[src/rtl/dmem_access_if.sv]
// Backing-memory req/ack port of the MEM-stage data cache.
// master = cache side, slave = memory side.
interface dmem_access_if;
    logic        mem_req;
    logic        mem_we;
    logic [31:0] mem_addr;
    logic [31:0] mem_wdata;
    logic [31:0] mem_rdata;
    logic        mem_ack;

    modport master (
        output mem_req, mem_we, mem_addr, mem_wdata,
        input  mem_rdata, mem_ack
    );

    modport slave (
        input  mem_req, mem_we, mem_addr, mem_wdata,
        output mem_rdata, mem_ack
    );
endinterface

[src/rtl/dmem_access.sv]
// MEM-stage data access: direct-mapped write-through, no-write-allocate cache
// with a req/ack backing port; hit qualifies the MEM/WB latch.
module dmem_access #(
    parameter int unsigned LINES = 16
) (
    input  logic                clk,
    input  logic                rst,
    input  logic [1:0]          i_ctlmem,
    input  logic [31:0]         ialu_result,
    input  logic [31:0]         iwrite_data,
    output logic [31:0]         oread_data_mem,
    output logic                hit,
    dmem_access_if.master       mem
);
    localparam int unsigned IDX_W = $clog2(LINES);
    localparam int unsigned TAG_W = 30 - IDX_W;

    typedef enum logic [1:0] {IDLE, RD_MISS, WR_MEM, DONE} state_t;

    state_t             state;
    logic [LINES-1:0]   valid_q;
    logic [TAG_W-1:0]   tag_q  [LINES];
    logic [31:0]        data_q [LINES];
    logic [31:0]        fill_q;
    logic               done_rd_q;

    logic [IDX_W-1:0]   idx;
    logic [TAG_W-1:0]   tag;
    logic               is_write;
    logic               is_read;
    logic               line_hit;
    logic               unused_addr_lsb;

    assign idx             = ialu_result[IDX_W+1:2];
    assign tag             = ialu_result[31:IDX_W+2];
    assign is_write        = i_ctlmem[0];
    assign is_read         = i_ctlmem[1] & ~i_ctlmem[0];
    assign line_hit        = valid_q[idx] && (tag_q[idx] == tag);
    assign unused_addr_lsb = ^ialu_result[1:0];

    always_comb begin
        hit            = 1'b0;
        oread_data_mem = '0;
        if (rst) begin
            hit = 1'b1;
        end else begin
            case (state)
                IDLE: begin
                    if (is_write) begin
                        hit = 1'b0;
                    end else if (is_read) begin
                        hit = line_hit;
                        if (line_hit) oread_data_mem = data_q[idx];
                    end else begin
                        hit = 1'b1;
                    end
                end
                DONE: begin
                    hit = 1'b1;
                    if (done_rd_q) oread_data_mem = fill_q;
                end
                default: hit = 1'b0;
            endcase
        end
    end

    always_ff @(posedge clk) begin
        if (rst) begin
            state         <= IDLE;
            valid_q       <= '0;
            mem.mem_req   <= 1'b0;
            mem.mem_we    <= 1'b0;
            mem.mem_addr  <= '0;
            mem.mem_wdata <= '0;
            fill_q        <= '0;
            done_rd_q     <= 1'b0;
        end else begin
            case (state)
                IDLE: begin
                    if (is_write) begin
                        state         <= WR_MEM;
                        mem.mem_req   <= 1'b1;
                        mem.mem_we    <= 1'b1;
                        mem.mem_addr  <= {ialu_result[31:2], 2'b00};
                        mem.mem_wdata <= iwrite_data;
                    end else if (is_read && !line_hit) begin
                        state        <= RD_MISS;
                        mem.mem_req  <= 1'b1;
                        mem.mem_we   <= 1'b0;
                        mem.mem_addr <= {ialu_result[31:2], 2'b00};
                    end
                end
                RD_MISS: begin
                    if (mem.mem_ack) begin
                        valid_q[idx] <= 1'b1;
                        tag_q[idx]   <= tag;
                        data_q[idx]  <= mem.mem_rdata;
                        fill_q       <= mem.mem_rdata;
                        done_rd_q    <= 1'b1;
                        mem.mem_req  <= 1'b0;
                        state        <= DONE;
                    end
                end
                WR_MEM: begin
                    if (mem.mem_ack) begin
                        // write-update only; a miss leaves the resident line alone
                        if (line_hit) data_q[idx] <= iwrite_data;
                        done_rd_q   <= 1'b0;
                        mem.mem_req <= 1'b0;
                        state       <= DONE;
                    end
                end
                default: state <= IDLE;
            endcase
        end
    end
endmodule

[src/flat_wrapper.sv]
// flat-port wrapper written by rule: the top's interface ports become plain ports
module dmem_access_flat 
#(
    parameter int unsigned LINES = 16
)
  (clk, rst, i_ctlmem, ialu_result, iwrite_data, oread_data_mem, hit, mem_mem_req, mem_mem_we, mem_mem_addr, mem_mem_wdata, mem_mem_rdata, mem_mem_ack);
  dmem_access_if mem_i ();
  input  logic clk;
  input  logic rst;
  input  logic [1:0] i_ctlmem;
  input  logic [31:0] ialu_result;
  input  logic [31:0] iwrite_data;
  output logic [31:0] oread_data_mem;
  output logic hit;
  output wire logic [$bits(mem_i.mem_req)-1:0] mem_mem_req;
  output wire logic [$bits(mem_i.mem_we)-1:0] mem_mem_we;
  output wire logic [$bits(mem_i.mem_addr)-1:0] mem_mem_addr;
  output wire logic [$bits(mem_i.mem_wdata)-1:0] mem_mem_wdata;
  input wire logic [$bits(mem_i.mem_rdata)-1:0] mem_mem_rdata;
  input wire logic [$bits(mem_i.mem_ack)-1:0] mem_mem_ack;
  assign mem_mem_req = mem_i.mem_req;
  assign mem_mem_we = mem_i.mem_we;
  assign mem_mem_addr = mem_i.mem_addr;
  assign mem_mem_wdata = mem_i.mem_wdata;
  assign mem_i.mem_rdata = mem_mem_rdata;
  assign mem_i.mem_ack = mem_mem_ack;
  dmem_access #(.LINES(LINES)) u_core (.clk(clk), .rst(rst), .i_ctlmem(i_ctlmem), .ialu_result(ialu_result), .iwrite_data(iwrite_data), .oread_data_mem(oread_data_mem), .hit(hit), .mem(mem_i));
endmodule
[config.mk]
export PLATFORM = ihp-sg13g2
export DESIGN_NAME = dmem_access_flat
export DESIGN_NICKNAME = d
export VERILOG_FILES = /design/src/rtl/dmem_access_if.sv /design/src/rtl/dmem_access.sv /design/src/flat_wrapper.sv
export SDC_FILE = /design/constraint.sdc
export NUM_CORES = 1
export LEC_CHECK = 0
export BUFFER_PORTS_ARGS = -buffer_cell sg13g2_buf_2
export CAP_MARGIN = 30
export CORE_MARGIN = 18
export CORE_UTILIZATION = 68
export CTS_BUF_LIST = sg13g2_buf_4 sg13g2_buf_8
export CTS_CLUSTER_SIZE = 8
export DETAILED_ROUTE_END_ITERATION = 16
export PLACE_DENSITY_LB_ADDON = 0.2
export SLEW_MARGIN = 20
export SYNTH_ARGS = -nofsm -noshare
export SYNTH_HDL_FRONTEND = slang
export SYNTH_SLANG_ARGS = --single-unit
[constraint.sdc]
create_clock -name clk -period 3.32 [get_ports clk]
set_input_delay 0 -clock clk [delete_from_list [all_inputs] [get_ports clk]]
set_output_delay 0 -clock clk [all_outputs]
set_load 0.005 [all_outputs]
[ihp-sg13g2_excerpts/config.mk]
# From ihp-sg13g2/config.mk (excerpt)
# The design's config.mk overrides what is set with ?=.
export DONT_USE_CELLS += \
sg13g2_lgcp_1 \
sg13g2_sighold \
sg13g2_slgcp_1 \
sg13g2_dfrbp_2
export MIN_ROUTING_LAYER    ?= Metal2
export MAX_ROUTING_LAYER    ?= Metal5
[ihp-sg13g2_excerpts/tech.lef]
# From ihp-sg13g2/lef/sg13g2_tech.lef (excerpt)
LAYER Metal2
  TYPE ROUTING ;
  DIRECTION VERTICAL ;
  PITCH 0.48 ;
  WIDTH 0.20 ;
END Metal2
LAYER Metal3
  TYPE ROUTING ;
  DIRECTION HORIZONTAL ;
  PITCH 0.42 ;
  WIDTH 0.20 ;
END Metal3
LAYER Metal4
  TYPE ROUTING ;
  DIRECTION VERTICAL ;
  PITCH 0.48 ;
  WIDTH 0.20 ;
END Metal4
LAYER Metal5
  TYPE ROUTING ;
  DIRECTION HORIZONTAL ;
  PITCH 0.42 ;
  WIDTH 0.20 ;
END Metal5
# From ihp-sg13g2/lef/sg13g2_stdcell.lef (excerpt)
SITE CoreSite
  CLASS CORE ;
  SIZE 0.48 BY 3.78 ;
END CoreSite
[ihp-sg13g2_excerpts/setRC.tcl]
# From ihp-sg13g2/setRC.tcl (excerpt)
# kohm/um and pF/um, for estimates until the routed wires are extracted.
set_layer_rc -layer Metal2 -resistance 2.53519E-03 -capacitance 1.69121E-04
set_layer_rc -layer Metal3 -resistance 1.54329E-03 -capacitance 1.82832E-04
set_layer_rc -layer Metal4 -resistance 6.31424E-04 -capacitance 1.66454E-04
set_layer_rc -layer Metal5 -resistance 6.84051E-04 -capacitance 8.57431E-05
set_wire_rc -signal -resistance 2.07259E-03 -capacitance 1.73072E-04
set_wire_rc -clock -resistance 2.48603E-03 -capacitance 1.44812E-04
[ihp-sg13g2_excerpts/cells.lib]
/* An excerpt, not the whole library; the values are those that the flow read. Cells: for some kinds
   of gate, the type with the most total area after synthesis of the first run. It also covers part
   of the worst setup path after layout of the first run. Some of that path's arcs have their delay
   table, in full. Where several tables fit an arc's edges, the slowest sets its delay; tables that
   set no delay on this path are left out. Further tables are examples, with their first few index
   points only. Other cells, attributes and tables are omitted. */
/* ihp-sg13g2/lib/sg13g2_stdcell_typ_1p20V_25C.lib */
library (sg13g2_stdcell_typ_1p20V_25C) {
  delay_model : table_lookup;
  capacitive_load_unit (1,pf);
  leakage_power_unit : "1pW";
  time_unit : "1ns";
  voltage_unit : "1V";
  nom_temperature : 25;
  nom_voltage : 1.2;
  operating_conditions (sg13g2_stdcell_typ_1p20V_25C) {
    process : 1;
    temperature : 25;
    voltage : 1.2;
  }
  power_lut_template (POWER_7x7ds1) {
    variable_1 : input_transition_time;
    variable_2 : total_output_net_capacitance;
  }
  lu_table_template (TIMING_DELAY_7x7ds1) {
    variable_1 : input_net_transition;
    variable_2 : total_output_net_capacitance;
  }
  power_lut_template (passive_POWER_7x1ds1) {
    variable_1 : input_transition_time;
  }
  cell (sg13g2_a221oi_1) {
    area : 14.5152;
    cell_leakage_power : 157.856;
    pin (Y) {
      direction : "output";
      function : "!((A1*A2)+(B1*B2)+C1)";
      timing () {
        related_pin : "B2";
        timing_sense : negative_unate;
        timing_type : combinational;
        when : "(A1 * !A2 * B1 * !C1)";
        cell_fall (TIMING_DELAY_7x7ds1) {
          index_1 ("0.0186, 0.0966, 0.174, 0.3294, 0.6408, 1.263, 2.5074");
          index_2 ("0.001, 0.0234, 0.039, 0.0648, 0.108, 0.18, 0.3");
          values ( \
            "0.0498867, 0.144557, 0.208951, 0.315094, 0.492748, 0.787983, 1.27972", \
            "0.0800068, 0.18212, 0.247017, 0.353326, 0.530963, 0.826473, 1.31815", \
            "0.100425, 0.214726, 0.282057, 0.389489, 0.567224, 0.862767, 1.35506", \
            "0.129374, 0.268733, 0.343758, 0.457696, 0.638548, 0.934714, 1.42675", \
            "0.1694, 0.353987, 0.444873, 0.575019, 0.771857, 1.07811, 1.5724", \
            "0.220905, 0.479876, 0.597688, 0.762222, 0.994104, 1.3355, 1.85523", \
            "0.286116, 0.650508, 0.818112, 1.03769, 1.33628, 1.75066, 2.34459" \
          );
        }
      }
      internal_power () {
        related_pin : "C1";
        rise_power (POWER_7x7ds1) {
          index_1 ("0.0186, 0.0966, 0.174");
          index_2 ("0.001, 0.0234, 0.039");
          values ( \
            "0.00379407, 0.00411218, 0.00411324", \
            "0.0036482, 0.00386888, 0.00390409", \
            "0.00378523, 0.00387392, 0.00384351" \
          );
        }
      }
    }
    pin (A1) {
      direction : "input";
      capacitance : 0.00296655;
      rise_capacitance : 0.00294125;
      fall_capacitance : 0.00299185;
    }
    pin (A2) {
      direction : "input";
      capacitance : 0.00300247;
      rise_capacitance : 0.00305076;
      fall_capacitance : 0.00295419;
    }
    pin (B1) {
      direction : "input";
      capacitance : 0.00292453;
      rise_capacitance : 0.00291621;
      fall_capacitance : 0.00293285;
    }
    pin (B2) {
      direction : "input";
      capacitance : 0.00302059;
      rise_capacitance : 0.00308525;
      fall_capacitance : 0.00295594;
    }
    pin (C1) {
      direction : "input";
      capacitance : 0.0028559;
      rise_capacitance : 0.00293337;
      fall_capacitance : 0.00277843;
    }
  }
  cell (sg13g2_dfrbpq_1) {
    area : 48.9888;
    cell_leakage_power : 510.516;
    pin (Q) {
      direction : "output";
      function : "IQ";
      timing () {
        related_pin : "CLK";
        timing_sense : non_unate;
        timing_type : rising_edge;
        cell_fall (TIMING_DELAY_7x7ds1) {
          index_1 ("0.0186, 0.0966, 0.174, 0.3294, 0.6408, 1.263, 2.5074");
          index_2 ("0.001, 0.0234, 0.039, 0.0648, 0.108, 0.18, 0.3");
          values ( \
            "0.154285, 0.209118, 0.243731, 0.300859, 0.396453, 0.555453, 0.820278", \
            "0.191894, 0.246853, 0.281603, 0.338701, 0.434144, 0.593605, 0.857955", \
            "0.217177, 0.272107, 0.306819, 0.363899, 0.459339, 0.618299, 0.883161", \
            "0.253708, 0.308658, 0.343414, 0.400468, 0.495945, 0.654813, 0.919667", \
            "0.304544, 0.359502, 0.394272, 0.451322, 0.546755, 0.705678, 0.97054", \
            "0.373717, 0.428682, 0.463415, 0.520528, 0.615938, 0.774976, 1.03977", \
            "0.460282, 0.51517, 0.549932, 0.607023, 0.702482, 0.861511, 1.12629" \
          );
        }
      }
    }
    pin (CLK) {
      direction : "input";
      capacitance : 0.00276968;
      rise_capacitance : 0.00296935;
      fall_capacitance : 0.00253673;
      internal_power () {
        rise_power (passive_POWER_7x1ds1) {
          index_1 ("0.0186, 0.0966, 0.174");
          values ( \
            "0.0110468, 0.0106605, 0.0106869" \
          );
        }
      }
    }
    pin (D) {
      direction : "input";
      capacitance : 0.00141962;
      rise_capacitance : 0.00140953;
      fall_capacitance : 0.00142972;
    }
    pin (RESET_B) {
      direction : "input";
      capacitance : 0.00508666;
      rise_capacitance : 0.00509659;
      fall_capacitance : 0.00507838;
    }
    ff (IQ,IQN) {
      clear : "RESET_B'";
      clocked_on : "CLK";
      next_state : "D";
    }
  }
  cell (sg13g2_mux4_1) {
    area : 38.1024;
    cell_leakage_power : 464.975;
    pin (X) {
      direction : "output";
      function : "(A0*(!S0*!S1))+(A1*(S0*!S1))+(A2*(!S0*S1))+(A3*(S0*S1))";
    }
    pin (A0) {
      direction : "input";
      capacitance : 0.0027824;
      rise_capacitance : 0.00282588;
      fall_capacitance : 0.00273892;
    }
    pin (A1) {
      direction : "input";
      capacitance : 0.00275974;
      rise_capacitance : 0.00280055;
      fall_capacitance : 0.00271894;
    }
    pin (A2) {
      direction : "input";
      capacitance : 0.00278105;
      rise_capacitance : 0.0028228;
      fall_capacitance : 0.0027393;
    }
    pin (A3) {
      direction : "input";
      capacitance : 0.00284281;
      rise_capacitance : 0.00288339;
      fall_capacitance : 0.00280222;
    }
    pin (S0) {
      direction : "input";
      capacitance : 0.00824878;
      rise_capacitance : 0.00983066;
      fall_capacitance : 0.0066669;
    }
    pin (S1) {
      direction : "input";
      capacitance : 0.00501805;
      rise_capacitance : 0.0050733;
      fall_capacitance : 0.0049628;
    }
  }
  cell (sg13g2_nor2_1) {
    area : 7.2576;
    cell_leakage_power : 82.9235;
    pin (Y) {
      direction : "output";
      function : "!(A+B)";
    }
    pin (A) {
      direction : "input";
      capacitance : 0.00304068;
      rise_capacitance : 0.00301218;
      fall_capacitance : 0.00306918;
    }
    pin (B) {
      direction : "input";
      capacitance : 0.00291906;
      rise_capacitance : 0.00299277;
      fall_capacitance : 0.00284534;
    }
  }
}
* Word-level counts from Yosys, hierarchy flattened
Memories as Yosys holds them, arrays and structs flattened.
Cells that the tools add are included.
** Storage, ports and cells
- RAM bits :: 928
- Memories :: 2
- Word-level logic and storage cells :: 77
- Register bits :: 117
- Bits of input ports :: 101
- Output and inout port bits :: 99
** Memory list
- u_core.data_q :: depth 16, width 32, read ports 1, clocked after memory_dff 0, write ports 1, line dmem_access.sv:23 : logic [31:0] data_q [LINES];
- u_core.tag_q :: depth 16, width 26, read ports 1, clocked after memory_dff 0, write ports 1, line dmem_access.sv:22 : logic [TAG_W-1:0] tag_q [LINES];
** Operators by class
- Muxes and demuxes :: 38
- Bitwise operators :: 4
- Reduce and logical (&&, ||, !) cells :: 15
- Order comparisons :: 2
- Eq/ne operators :: 8
** Operators with widths (number)
- 32-bit two-way mux :: 8
- 32-bit one-hot mux with 2 select lines :: 1
- 26-bit == test :: 1
- 1-bit two-way mux :: 20
- 16-bit OR :: 1
- 2-bit AND reduction :: 4
- 2-bit two-way mux :: 3
- 1-bit one-hot mux with 2 select lines :: 3
- 3-bit AND reduction :: 2
- 2-bit nonzero test :: 3
- 4-bit by 5-bit less-than comparator with 1-bit output, second input constant :: 1
- 1-bit binary-select mux with 4-bit select :: 1
- 1-bit demux with 4-bit select :: 1
- 2-bit == test, second input constant :: 2
- 4-bit by 1-bit greater-or-equal comparator with 1-bit output, second input constant :: 1
- 2-bit inequality test, second input constant :: 2
- 2-bit one-hot mux with 2 select lines :: 1
- 1-bit logical AND :: 3
- 3-bit by 2-bit inequality test with 1-bit output, second input constant :: 1
- 2-bit by 1-bit == test with 1-bit output, second input constant :: 1
- 2-bit logical NOT :: 1
- 2-bit by 1-bit inequality test with 1-bit output, second input constant :: 1
- 2-bit OR reduction :: 1
- 1-bit bitwise AND :: 1
- 3 further kinds :: 3

* Logic depth before layout (Yosys ltp)
Gate-level depths: netlist of the first run.
- Depth after elaboration :: 9
- Mapped depth :: 17
- Gate-level depth less buffers :: 9

* Worst setup path after synthesis of the first run
No wires, ideal clock.
- Path type :: input-to-reg
- From :: input ialu_result[3]
- To :: memory u_core.data_q[4][27]
- Path slack :: 1441 ps
- Path buffers :: 5
- Arrival time :: 1741 ps
- Stages :: 14
- Setup time :: 138 ps
- Cell sequence :: buf_16 buf_16 mux4_1 a22oi_1 nand4_1 a221oi_1 a22oi_1 or4_1 nor4_2 buf_8 nand2_2 buf_8 buf_8 a221oi_1
** On the way
- Cells in the longest elaborated chain, start to end :: 9
** RTL lines
- start, declared :: line flat_wrapper.sv:11 : input logic [31:0] ialu_result;
- memory read 16 x 26 bit / 1-bit binary-select mux with 4-bit select (equally long branches)
- 26-bit == test / 1-bit two-way mux (equally long branches) :: line dmem_access.sv:38 : assign line_hit = valid_q[idx] && (tag_q[idx] == tag);
- 1-bit logical AND :: line dmem_access.sv:38
- 1-bit two-way mux :: line dmem_access.sv:107 : if (line_hit) data_q[idx] <= iwrite_data;
- 1-bit two-way mux :: line dmem_access.sv:105 : if (mem.mem_ack) begin
- 1-bit two-way mux :: line dmem_access.sv:78 : case (state)
- 1-bit two-way mux :: line dmem_access.sv:68 : if (rst) begin
- 1-bit two-way mux (implied by the code) :: line dmem_access.sv:107
- 32-bit two-way mux (no source line) / 1-bit OR (equally long branches)
- end, declared :: line dmem_access.sv:23
Several ways; a longest one is shown, not always the timed one. The select of a mux whose other input is x is not followed.

* Worst setup path after layout of the first run
- From :: memory u_core.tag_q[14][16] (netlist bit)
- To :: memory u_core.data_q[12][11]
** On the way
- Cells in the longest elaborated chain, start to end :: 9
** RTL lines (line)
- start, declared :: dmem_access.sv:22
- memory read 16 x 26 bit *
- 26-bit == test * :: dmem_access.sv:38
- 1-bit logical AND * :: dmem_access.sv:38
- 1-bit two-way mux * :: dmem_access.sv:107
- 1-bit two-way mux * :: dmem_access.sv:105
- 1-bit two-way mux * :: dmem_access.sv:78
- 1-bit two-way mux * :: dmem_access.sv:68
- 1-bit two-way mux (implied by the code) * :: dmem_access.sv:107
- 32-bit two-way mux (no source line) / 1-bit OR (equally long branches)
Mark *: on every way between the ends. The rest lies on a longest branch, timed or not.

* Use of the excerpt's cells after synthesis of the first run
** Instances and area
- dfrbpq_1 :: number 1043, area 51095.3 um^2
- a221oi_1 :: number 731, area 10610.6 um^2
- mux4_1 :: number 264, area 10059.0 um^2
- nor2_1 :: number 602, area 4369.1 um^2
- other types (34) :: number 2134, area 23349.3 um^2
- all cells :: number 4774, area 99483.3 um^2

* Slew, load and delay along the final worst setup path of the first run
Loads are pin plus wire capacitance. Wire resistance can move a delay away from a plain table lookup.
** Start of the path
- Path type :: reg-to-reg
- Clock arrival at the launching flip-flop :: 0.4481 ns
** Arcs
- dfrbpq_1 :: pins CLK -> Q, edge in and out rise -> fall, input wire delay 0.0000 ns, slew at the input 0.0329 ns, fanout 2, load capacitance 0.0115 pF, cell delay 0.1868 ns, arrival at the output 0.6349 ns
- mux4_1 :: pins A3 -> X, edge in and out fall -> fall, input wire delay 0.0001 ns, slew at the input 0.0437 ns, fanout 1, load capacitance 0.0096 pF, cell delay 0.2123 ns, arrival at the output 0.8474 ns
- mux4_1 :: pins A3 -> X, edge in and out fall -> fall, input wire delay 0.0002 ns, slew at the input 0.0569 ns, fanout 1, load capacitance 0.0070 pF, cell delay 0.2083 ns, arrival at the output 1.0558 ns
- xnor2_1 :: pins B -> Y, edge in and out fall -> rise, input wire delay 0.0001 ns, slew at the input 0.0503 ns, fanout 1, load capacitance 0.0069 pF, cell delay 0.0944 ns, arrival at the output 1.1503 ns
- buf_1 :: pins A -> X, edge in and out rise -> rise, input wire delay 0.0001 ns, slew at the input 0.0888 ns, fanout 1, load capacitance 0.0422 pF, cell delay 0.1970 ns, arrival at the output 1.3473 ns
- nand4_1 :: pins C -> Y, edge in and out rise -> fall, input wire delay 0.0031 ns, slew at the input 0.1773 ns, fanout 1, load capacitance 0.0036 pF, cell delay 0.1457 ns, arrival at the output 1.4962 ns
- buf_1 :: pins A -> X, edge in and out fall -> fall, input wire delay 0.0000 ns, slew at the input 0.0903 ns, fanout 2, load capacitance 0.0319 pF, cell delay 0.1575 ns, arrival at the output 1.6537 ns
- or4_1 :: pins C -> X, edge in and out fall -> fall, input wire delay 0.0017 ns, slew at the input 0.1048 ns, fanout 2, load capacitance 0.0122 pF, cell delay 0.2377 ns, arrival at the output 1.8931 ns
- nor4_2 :: pins C -> Y, edge in and out fall -> rise, input wire delay 0.0001 ns, slew at the input 0.0713 ns, fanout 1, load capacitance 0.0116 pF, cell delay 0.1716 ns, arrival at the output 2.0648 ns
- buf_8 :: pins A -> X, edge in and out rise -> rise, input wire delay 0.0002 ns, slew at the input 0.1708 ns, fanout 6, load capacitance 0.0651 pF, cell delay 0.1419 ns, arrival at the output 2.2068 ns
- buf_2 :: pins A -> X, edge in and out rise -> rise, input wire delay 0.0033 ns, slew at the input 0.0499 ns, fanout 6, load capacitance 0.0393 pF, cell delay 0.1296 ns, arrival at the output 2.3397 ns
- buf_4 :: pins A -> X, edge in and out rise -> rise, input wire delay 0.0010 ns, slew at the input 0.0892 ns, fanout 8, load capacitance 0.0712 pF, cell delay 0.1645 ns, arrival at the output 2.5052 ns
- buf_1 :: pins A -> X, edge in and out rise -> rise, input wire delay 0.0040 ns, slew at the input 0.0873 ns, fanout 8, load capacitance 0.0409 pF, cell delay 0.1939 ns, arrival at the output 2.7030 ns
- a221oi_1 :: pins B2 -> Y, edge in and out rise -> fall, input wire delay 0.0004 ns, slew at the input 0.1717 ns, fanout 1, load capacitance 0.0084 pF, cell delay 0.1372 ns, arrival at the output 2.8407 ns
- nor3_1 :: pins A -> Y, edge in and out fall -> rise, input wire delay 0.0001 ns, slew at the input 0.1112 ns, fanout 1, load capacitance 0.0064 pF, cell delay 0.1536 ns, arrival at the output 2.9944 ns
- dlygate4sd3_1 :: pins A -> X, edge in and out rise -> rise, input wire delay 0.0001 ns, slew at the input 0.1189 ns, fanout 1, load capacitance 0.0045 pF, cell delay 0.4065 ns, arrival at the output 3.4010 ns
** At the end point
- Arrival time :: 3.4010 ns
- Required time :: 3.6461 ns
- Path slack :: 0.2451 ns

==> results of run 1 <==
## cell type report
type	count	area (um2)
Clock buffer	183	4320
Clock inverter	2	16.3
Fill cell	5283	29600
Inverter	98	541
Multi-Input combinational cell	2952	40400
Sequential cell	1043	51100
Tie cell	1045	7580
Timing Repair Buffer	1180	10800
## metal layers
layer	up-vias	share of wire, %
Metal3	3775	42
Metal1	21400	-
Metal5	-	1.2
Metal4	294	12
Metal2	22700	45
## synthesized netlist by cell type (all sizes together) (18+ instances only)
cell       n
nor4      38
buf      679
mux2     358
nand2b    19
nand2    366
nor2b     58
a21oi    113
nand3     43
xnor2     29
and2      18
a221oi   731
nor2     602
dfrbpq  1043
inv       98
o21ai    179
nor3      84
mux4     264
## worst max-delay path by stage
stage | endpoint | slack (ns) | startpoint
finish | u_core.data_q[12][11] | 0.25 | u_core.tag_q[14][16]
detailed placement | u_core.tag_q[7][17] | 0.30 | ialu_result[3]
floorplan | u_core.data_q[4][27] | 1.44 | ialu_result[3]
global route | oread_data_mem[2] | 0.009 | u_core.tag_q[14][16]
global placement | u_core.tag_q[7][23] | 0.24 | ialu_result[3]
CTS | oread_data_mem[2] | 0.20 | u_core.tag_q[14][16]
## logic make-up (layout without fill, tap and decap cells)
group | after synthesis | after routing | share of synthesized area (%)
AO/OA/AOI/OAI | 1039 | 1039 | 13.5
XOR/XNOR | 30 | 30 | 0.438
buffers and inverters | 777 | 1463 | 7.98
flip-flops | 1043 | 1043 | 51.4
multiplexers | 622 | 622 | 16.6
other | 2 | 1045 | 0.0146
AND/OR/NAND/NOR | 1261 | 1261 | 10.0
## cells in the final DEF (no fill, tap or decap), types with 18 or more instances in the layout
cell,n
a21oi_1,113
a221oi_1,731
and2_1,18
buf_1,689
buf_2,328
buf_4,37
buf_8,214
dfrbpq_1,1043
dlygate4sd3_1,95
inv_1,97
mux2_1,358
mux4_1,264
nand2_1,357
nand2b_1,19
nand3_1,43
nor2_1,602
nor2b_1,58
nor3_1,70
nor4_1,36
o21ai_1,179
tiehi,1043
xnor2_1,29
## per-stage QoR
step           cells  area [um2]  worst slack, ns  utilization, %  hold slack, ns
2_1_floorplan   5817      107000             1.44               -           0.106
3_5_place_dp    6223      109000            0.297            75.4           0.195
4_1_cts         6503      115000            0.195            79.5          0.0113
3_3_place_gp    6221      109000            0.239            75.4           0.190
5_1_grt         6503      115000          0.00903            79.5          0.0253
6_report        6503      115000            0.245            79.5          0.0638
## worst register-to-register path, delay by kind of cell, from the launching register on
kind | cells | stage delay (ns)
buffers and inverters | 7 | 1.41
muxes | 2 | 0.42
xor gates and xnor gates | 1 | 0.09
DFF | 1 | 0.19
and+or+nand+nor | 4 | 0.71
AOI/OAI and AO/OA | 1 | 0.14
## registers in the layout, indices dropped and copies added, names as in the netlist, 2 cells and up
signal and count:
u_core.mem.mem_wdata 32, u_core.tag_q 416, u_core.state 2, u_core.valid_q 16, u_core.data_q 512, u_core.fill_q 32
u_core.mem.mem_addr 30
## power by group
group,internal [mW],switching (mW),total (mW)
clock,4.07,3.31,7.38
combinational,1.45,1.47,2.92
sequential,18.9,0.572,19.5
total,24.4,5.35,29.8
## what timing repair did
action	in CTS	in global routing
endpoints found under the hold margin	646	0
hold buffers	95	0
setup buffers	0	0
==> impl_metrics.yaml, run 1 <==
synth:
  synthCells: 4774
  yosysTopAreaCell: "dfrbpq_1"
  synth-main-ff-cell: "dfrbpq_1"
  syn_avg_cell_area_um2: 20.8
  synth-seq-cells: 1043
  synth.area.top_cells: "dfrbpq_1, a221oi_1, mux4_1"
  ys_warn_count: 1
  synth_top_area_share_pct: 51.4
  synth_area_um2: 99500
  yosysSeqAreaShare_pct: 51.4
  synth.distinct_cells: 38
critical_path:
  cp_cell_sequence: "mux4_1 > mux4_1 > xnor2_1 > buf_1 > nand4_1 > buf_1 > or4_1 > nor4_2 > buf_8 > buf_2 > buf_4 > buf_1 > a221oi_1 > nor3_1 > dlygate4sd3_1"
  path_depth: 15
  path_max_fanout: 8
  critPathTopFamily: "buffers and inverters"
  reg2reg_to: "u_core.data_q[12][11]"
  slowest_stage: "dlygate4sd3_1"
  critical_path.startpoint_type: "register"
  cp_slowest_stage_delay_ns: 0.41
  arrival_ns: 3.40
  r2r_start: "u_core.tag_q[14][16]"
  reg2reg_depth: 15
  worstPathRequired_ns: 3.65
  worst-path-buf-inv: 7
  cp_common_cell: "buf_1"
  critical_path_class: "register to register"
  rrSetupSlack_ns: 0.25
  crit_path_end_kind: "register"
clocking:
  ctsResizeCount: 0
  cts_num_sinks: 1043
  cts_made_buffers: 180
  insertion_delay_ns: 0.45
  cts_tree: "built"
  clockBufferDepth: 4
  clk_pin_slew_ns: 0.03
  cts_root_buf: "buf_8"
  htreeDepth: 5
timing:
  setup_violations: 0
  drv_fanout: 1
  rsz0062_at_grt: "no"
  timing.fmax_mhz: 325
  min_period_over_period_pct: 92.6
  worst_pin_slew_ns: 0.785
  finClkSkew_ns: 0.0171
  fin_crit_ns: 3.07
  hold_violations: 0
  drv_slew: 0
  max_slew_margin_pct: 68.7
  tns_ns: 0
route:
  drt-metal2-wl_um: 119000
  first_pass_iters: 6
  dr_wl_metal4_um: 31600
  metal3WireLength_um: 112000
  viasPerCell: 7.41
  drc: 0
  wl_per_cell_um: 40.9
  ant_nets: 0
  drt_iter0_drc: 5257
  finalWirelength_um: 266000
  via_count: 48200
die:
  die_width_um: 418
  die_h_um: 418
  die_area_um2: 175000
  ios: 200
  start_util_pct: 68.9
  fp-row-count: 100
  coreArea_um2: 144000
  tap_cells: 0
final_layout:
  area_growth_pct: 15.4
  layout-drive-gt1-share_pct: 9.33
  diodes: 0
  final_nets: 6601
grt:
  metal3_usage_pct: 28.9
  grt_use_metal2_pct: 44.9
  grt-busiest-layer: "Metal2"
  grt_pass1_vias: 46500
  antenna_found_initial: 0
  track_usage_pct: 19.0
  grt_first_pass_wirelength_um: 383000
  overflow: 0
  grt_use_metal4_pct: 3.41
  grt_max_degree: 17
pwr:
  p_per_area_nw_per_um2: 260
  ir_worst_vdd_uv: 6870
  p_leak_nw: 2630
  power.total_mw: 29.8
run_status:
  failed_checks: "fanout limit"
  status: "finished with violations"
hold_path:
  min_from: "ialu_result[28]"
  hold_class: "primary input to register"
  whs_path_depth: 4
  worstHoldEndpoint: "u_core.mem.mem_addr[28]"
place:
  port_buffers: 195
  gp_congestion: 0.581
  dp.final_hpwl_um: 201000
flow_run:
  cap_violations: 0
(Power assumes the default switching activity.)
==> run 2, diff against run 1 <==
Settings changed: REMOVE_ABC_BUFFERS set to 1.
==> impl_metrics.yaml, run 2 (synthesized netlist as in run 1, its figures left out) <==
timing:
  setup_violations: 0
  rsz0062_at_grt: "no"
  fin_hold_ws_ns: 0.0950
  min_period_over_period_pct: 95.5
  timing.fmax_mhz: 315
  hold_violations: 0
  finClkSkew_ns: 0.0198
  tns_ns: 0
  worst_pin_slew_ns: 0.774
  drv_fanout: 1
  drv_slew: 0
  max_slew_margin_pct: 69.1
  fin_crit_ns: 3.17
  fin_ws_ns: 0.148
route:
  first_pass_iters: 5
  dr_wl_metal4_um: 24100
  viasPerCell: 7.20
  finalWirelength_um: 259000
  ant_nets: 0
  metal3WireLength_um: 116000
  wl_per_cell_um: 39.9
  drc: 0
  via_count: 46700
  drt_iter0_drc: 4645
  drt-metal2-wl_um: 116000
pwr:
  seq_power_share_pct: 65.5
  p_switching_mw: 5.29
  ir_worst_vdd_uv: 8420
  p_sw_share_pct: 17.8
  clkPwrFrac_pct: 24.9
  combPwrFrac_pct: 9.6
  p_per_area_nw_per_um2: 260
  power.internal_mw: 24.4
  p_leak_nw: 2630
place:
  dp.final_hpwl_um: 194000
  port_buffers: 195
  pre_cts_ws_ns: 0.219
  gp_congestion: 0.563
hold_path:
  whs_path_depth: 4
  worstHoldEndpoint: "u_core.fill_q[29]"
  min_from: "mem_mem_rdata[29]"
  hold_class: "primary input to register"
critical_path:
  startpoint: "u_core.state[1]"
  reg2reg_to: "u_core.data_q[5][21]"
  slowest_stage: "nor3_1"
  critical_path_class: "register to register"
  worstPathRequired_ns: 3.66
  cp_cell_sequence: "inv_1 > nand2b_1 > buf_1 > nor3_1 > nand2_1 > buf_1 > nor2_1 > a221oi_1 > dlygate4sd3_1"
  reg2reg_depth: 9
  r2r_start: "u_core.state[1]"
  cp_common_cell: "buf_1"
  rrSetupSlack_ns: 0.15
  arrival_ns: 3.51
  crit_path_end_kind: "register"
  cp_slowest_stage_delay_ns: 0.58
  critical_path.startpoint_type: "register"
  path_max_fanout: 8
grt:
  overflow: 0
  grt_first_pass_wirelength_um: 373000
  antenna_found_initial: 1
  grt_pass1_vias: 45300
  track_usage_pct: 18.4
  grt_max_degree: 17
final_layout:
  regArea_um2: 51100
  largest_reg_flops: 512
  multi_input_area_um2: 40400
  diodes: 0
  biggestRegsByFlops: "u_core.data_q: 512 flops, u_core.tag_q: 416 flops"
  final_cell_mix: "dfrbpq_1, tiehi, a221oi_1"
  area_growth_pct: 15.1
  final_nets: 6580
  regMostFlops: "u_core.data_q"
  layout-drive-gt1-share_pct: 9.09
  fill_cells: 5365
clocking:
  clockBufferDepth: 4
  cts_tree: "built"
  clk_pin_slew_ns: 0.03
  cts_made_buffers: 180
  cts_root_buf: "buf_8"
  cts_num_sinks: 1043
  postCtsSetupBuffers: 0
  insertion_delay_ns: 0.46
  htreeDepth: 5
die:
  start_util_pct: 68.9
  die_h_um: 418
  die_area_um2: 175000
  die_width_um: 418
  ios: 200
  fp-row-count: 100
  coreArea_um2: 144000
  tap_cells: 0
flow_run:
  cap_violations: 0
run_status:
  status: "finished with violations"
  failed_checks: "fanout limit"
run 2: worst max path at each step:
stage | endpoint | slack (ns) | depth (start not counted)
after floorplan | u_core.data_q[14][10] | -6.15 | 9
after global placement | u_core.data_q[9][13] | 0.23 | 14
after detailed placement | u_core.data_q[9][12] | 0.22 | 14
after CTS | oread_data_mem[7] | 0.28 | 15
after global routing | oread_data_mem[6] | 0.02 | 15
final | u_core.data_q[5][21] | 0.15 | 9
run 2: per-layer routing:
layer	part of all wire, %	up-vias	GRT usage [%]
Metal5	0.89	-	0.292
Metal2	45	22100	42.5
Metal1	-	21300	-
Metal4	9.3	179	2.08
Metal3	45	3050	30.1
run 2: power by group through the flow:
stage               clock network, mW  logic, mW  registers [mW]
floorplan                           0       1.80            19.4
global placement                    0       2.57            19.5
detailed placement                  0       2.67            19.6
CTS                              7.27       2.77            19.4
global route                     7.75       3.06            19.5
finish                           7.40       2.86            19.5
run 2: per-stage QoR:
| step | total power [mW] | instances | util, % | cell area [um2] |
|---|---|---|---|---|
| floorplan | 21.2 | 5138 | - | 99700 |
| global placement | 22.1 | 6200 | 75.2 | 109000 |
| detailed placement | 22.3 | 6200 | 75.2 | 109000 |
| CTS | 29.5 | 6481 | 79.3 | 114000 |
| global route | 30.3 | 6481 | 79.3 | 114000 |
| finish | 29.7 | 6481 | 79.3 | 114000 |
run 2: critical path: cells and delay by family (launching register included):
kind | cells | cell delay (ns)
AOI/OAI and AO/OA | 1 | 0.05
buffers and inverters | 4 | 1.16
DFF | 1 | 0.23
and+or+nand+nor | 4 | 1.59
run 2: timing repair:
| item | in CTS | in global routing |
|---|---|---|
| gates resized for setup | 0 | 0 |
| endpoints found under the hold margin | 744 | 0 |
| hold buffers | 97 | 0 |
run 2: cell type report:
type	count	share of cell area (%)
Sequential cell	1043	44.6
Multi-Input combinational cell	2952	35.3
Timing Repair Buffer	1159	9.16
Tie cell	1045	6.63
Clock buffer	183	3.77
Inverter	98	0.472
Clock inverter	1	0.00951
==> run 3, diff against run 2 <==
Settings changed: CORE_UTILIZATION 68 to 66, CTS_BUF_LIST sg13g2_buf_4 sg13g2_buf_8 to not set, HOLD_SLACK_MARGIN set to 0.03.
==> impl_metrics.yaml, run 3 (synthesized netlist as in run 1, its figures left out) <==
critical_path:
  r2r_start: "u_core.tag_q[7][14]"
  crit_path_end_kind: "output port"
  critical_path.startpoint_type: "primary input"
  path_max_fanout: 8
  worstPathRequired_ns: 3.32
  arrival_ns: 3.12
  reg2reg_depth: 13
  reg2reg_to: "u_core.data_q[0][22]"
  rrSetupSlack_ns: 0.51
  critical_path_class: "primary input to output port"
place:
  dp.final_hpwl_um: 197000
  gp_congestion: 0.570
  pre_cts_ws_ns: 0.0628
  placed_area_um2: 109000
  port_buffers: 195
die:
  start_util_pct: 66.5
  die_h_um: 424
  coreArea_um2: 150000
  die_width_um: 424
  ios: 200
  fp-row-count: 102
  die_area_um2: 180000
  tap_cells: 0
route:
  first_pass_iters: 6
  finalWirelength_um: 265000
  drc: 0
  wl_per_cell_um: 40.7
  drt_iter0_drc: 5117
  viasPerCell: 7.22
  ant_nets: 0
  via_count: 47100
pwr:
  combPwrFrac_pct: 8.4
  seq_power_share_pct: 56.6
  p_per_area_nw_per_um2: 290
  power.total_mw: 34.5
  ir_worst_vdd_uv: 26400
  p_switching_mw: 5.98
  p_sw_share_pct: 17.4
  clkPwrFrac_pct: 35.0
  p_leak_nw: 2840
  power.internal_mw: 28.5
final_layout:
  largest_reg_flops: 512
  post-route-util_pct: 79.4
  area_growth_pct: 19.3
  final_nets: 6625
  biggestRegsByFlops: "u_core.data_q: 512 flops, u_core.tag_q: 416 flops"
  diodes: 0
  final_cell_area_um2: 119000
  final_cell_mix: "dfrbpq_1, tiehi, buf_1"
  regMostFlops: "u_core.data_q"
  layout-drive-gt1-share_pct: 8.67
clocking:
  clk_pin_slew_ns: 0.02
  cts_made_buffers: 180
  cts_num_sinks: 1043
  insertion_delay_ns: 0.41
  cts_root_buf: "buf_16"
  clockBufferDepth: 4
  cts_tree: "built"
  htreeDepth: 5
  postCtsSetupBuffers: 0
grt:
  overflow: 0
  grt_first_pass_wirelength_um: 383000
  track_usage_pct: 18.6
  grt_max_degree: 17
  antenna_found_initial: 1
  grt_pass1_vias: 46100
hold_path:
  worstHoldEndpoint: "u_core.tag_q[1][6]"
  whs_path_depth: 4
  min_from: "ialu_result[12]"
  hold_class: "primary input to register"
timing:
  timing.fmax_mhz: 321
  fin_ws_ns: 0.203
  drv_slew: 0
  finClkSkew_ns: 0.0181
  rsz0062_at_grt: "no"
  fin_crit_ns: 3.12
  hold_violations: 0
  drv_fanout: 1
  max_slew_margin_pct: 73.8
  min_period_over_period_pct: 93.9
  setup_violations: 0
  worst_pin_slew_ns: 0.657
flow_run:
  cap_violations: 0
run_status:
  status: "finished with violations"
  failed_checks: "fanout limit"
## run 3: worst max path at each step
stage / from / endpoint / cells after the start
floorplan: u_core.tag_q[7][14] / u_core.data_q[14][10] / 9
global placement: ialu_result[2] / u_core.data_q[0][2] / 16
detailed placement: ialu_result[2] / u_core.data_q[0][22] / 16
CTS: u_core.tag_q[10][8] / oread_data_mem[11] / 15
global route: u_core.tag_q[15][13] / oread_data_mem[5] / 15
finish: ialu_result[3] / oread_data_mem[5] / 18
## run 3: critical path, cell delays in order
cell,delay (ns)
buf_2,0.15
buf_4,0.20
buf_1,0.24
mux4_1,0.32
nor2b_1,0.11
nor4_2,0.18
a21oi_1,0.18
nor4_1,0.21
nand4_1,0.25
nor4_2,0.18
buf_8,0.14
buf_8,0.09
buf_2,0.13
buf_2,0.15
buf_1,0.20
nand3_1,0.16
a21oi_1,0.13
buf_2,0.11
## run 3: per-layer routing
metal	GRT usage [%]	vias up	wire [um]
Metal1	-	21400	-
Metal2	42.7	22200	118000
Metal3	29.7	3331	117000
Metal4	2.80	183	28000
Metal5	0.429	-	2580
## run 3: what timing repair did
| item | in CTS | in global routing |
|---|---|---|
| gates resized for setup | 0 | 1 |
| endpoints found under the setup margin | 0 | 4 |
| hold endpoints to repair | 746 | 0 |
| hold buffers | 103 | 0 |
## run 3: through the flow
| stage | instances | hold slack (ns) | setup TNS (ns) |
|---|---|---|---|
| after detailed placement | 6239 | 0.194 | 0 |
| after floorplan | 5138 | 0.0249 | -3510.30 |
| after CTS | 6526 | 0.0685 | 0 |
| final | 6526 | 0.148 | 0 |
| after global placement | 6239 | 0.188 | 0 |
| after global routing | 6526 | 0.0900 | 0 |
## run 3: area by class of cell
class / instances / area (um2)
tie cells: 1045 / 7580
repair buffers: 1204 / 10700
fillers: 5319 / 30800
multi-input cells: 2952 / 40400
inverters: 98 / 541
clock buffers: 184 / 8350
flip-flops and latches: 1043 / 51100
## run 3: power groups by stage
stage | Sequential, mW | Combinational, mW | Clock (mW)
after floorplan | 19.4 | 1.80 | 0
after CTS | 19.5 | 2.79 | 12.0
after global placement | 19.6 | 2.58 | 0
final | 19.5 | 2.88 | 12.1
after global routing | 19.6 | 3.09 | 12.4
after detailed placement | 19.6 | 2.67 | 0
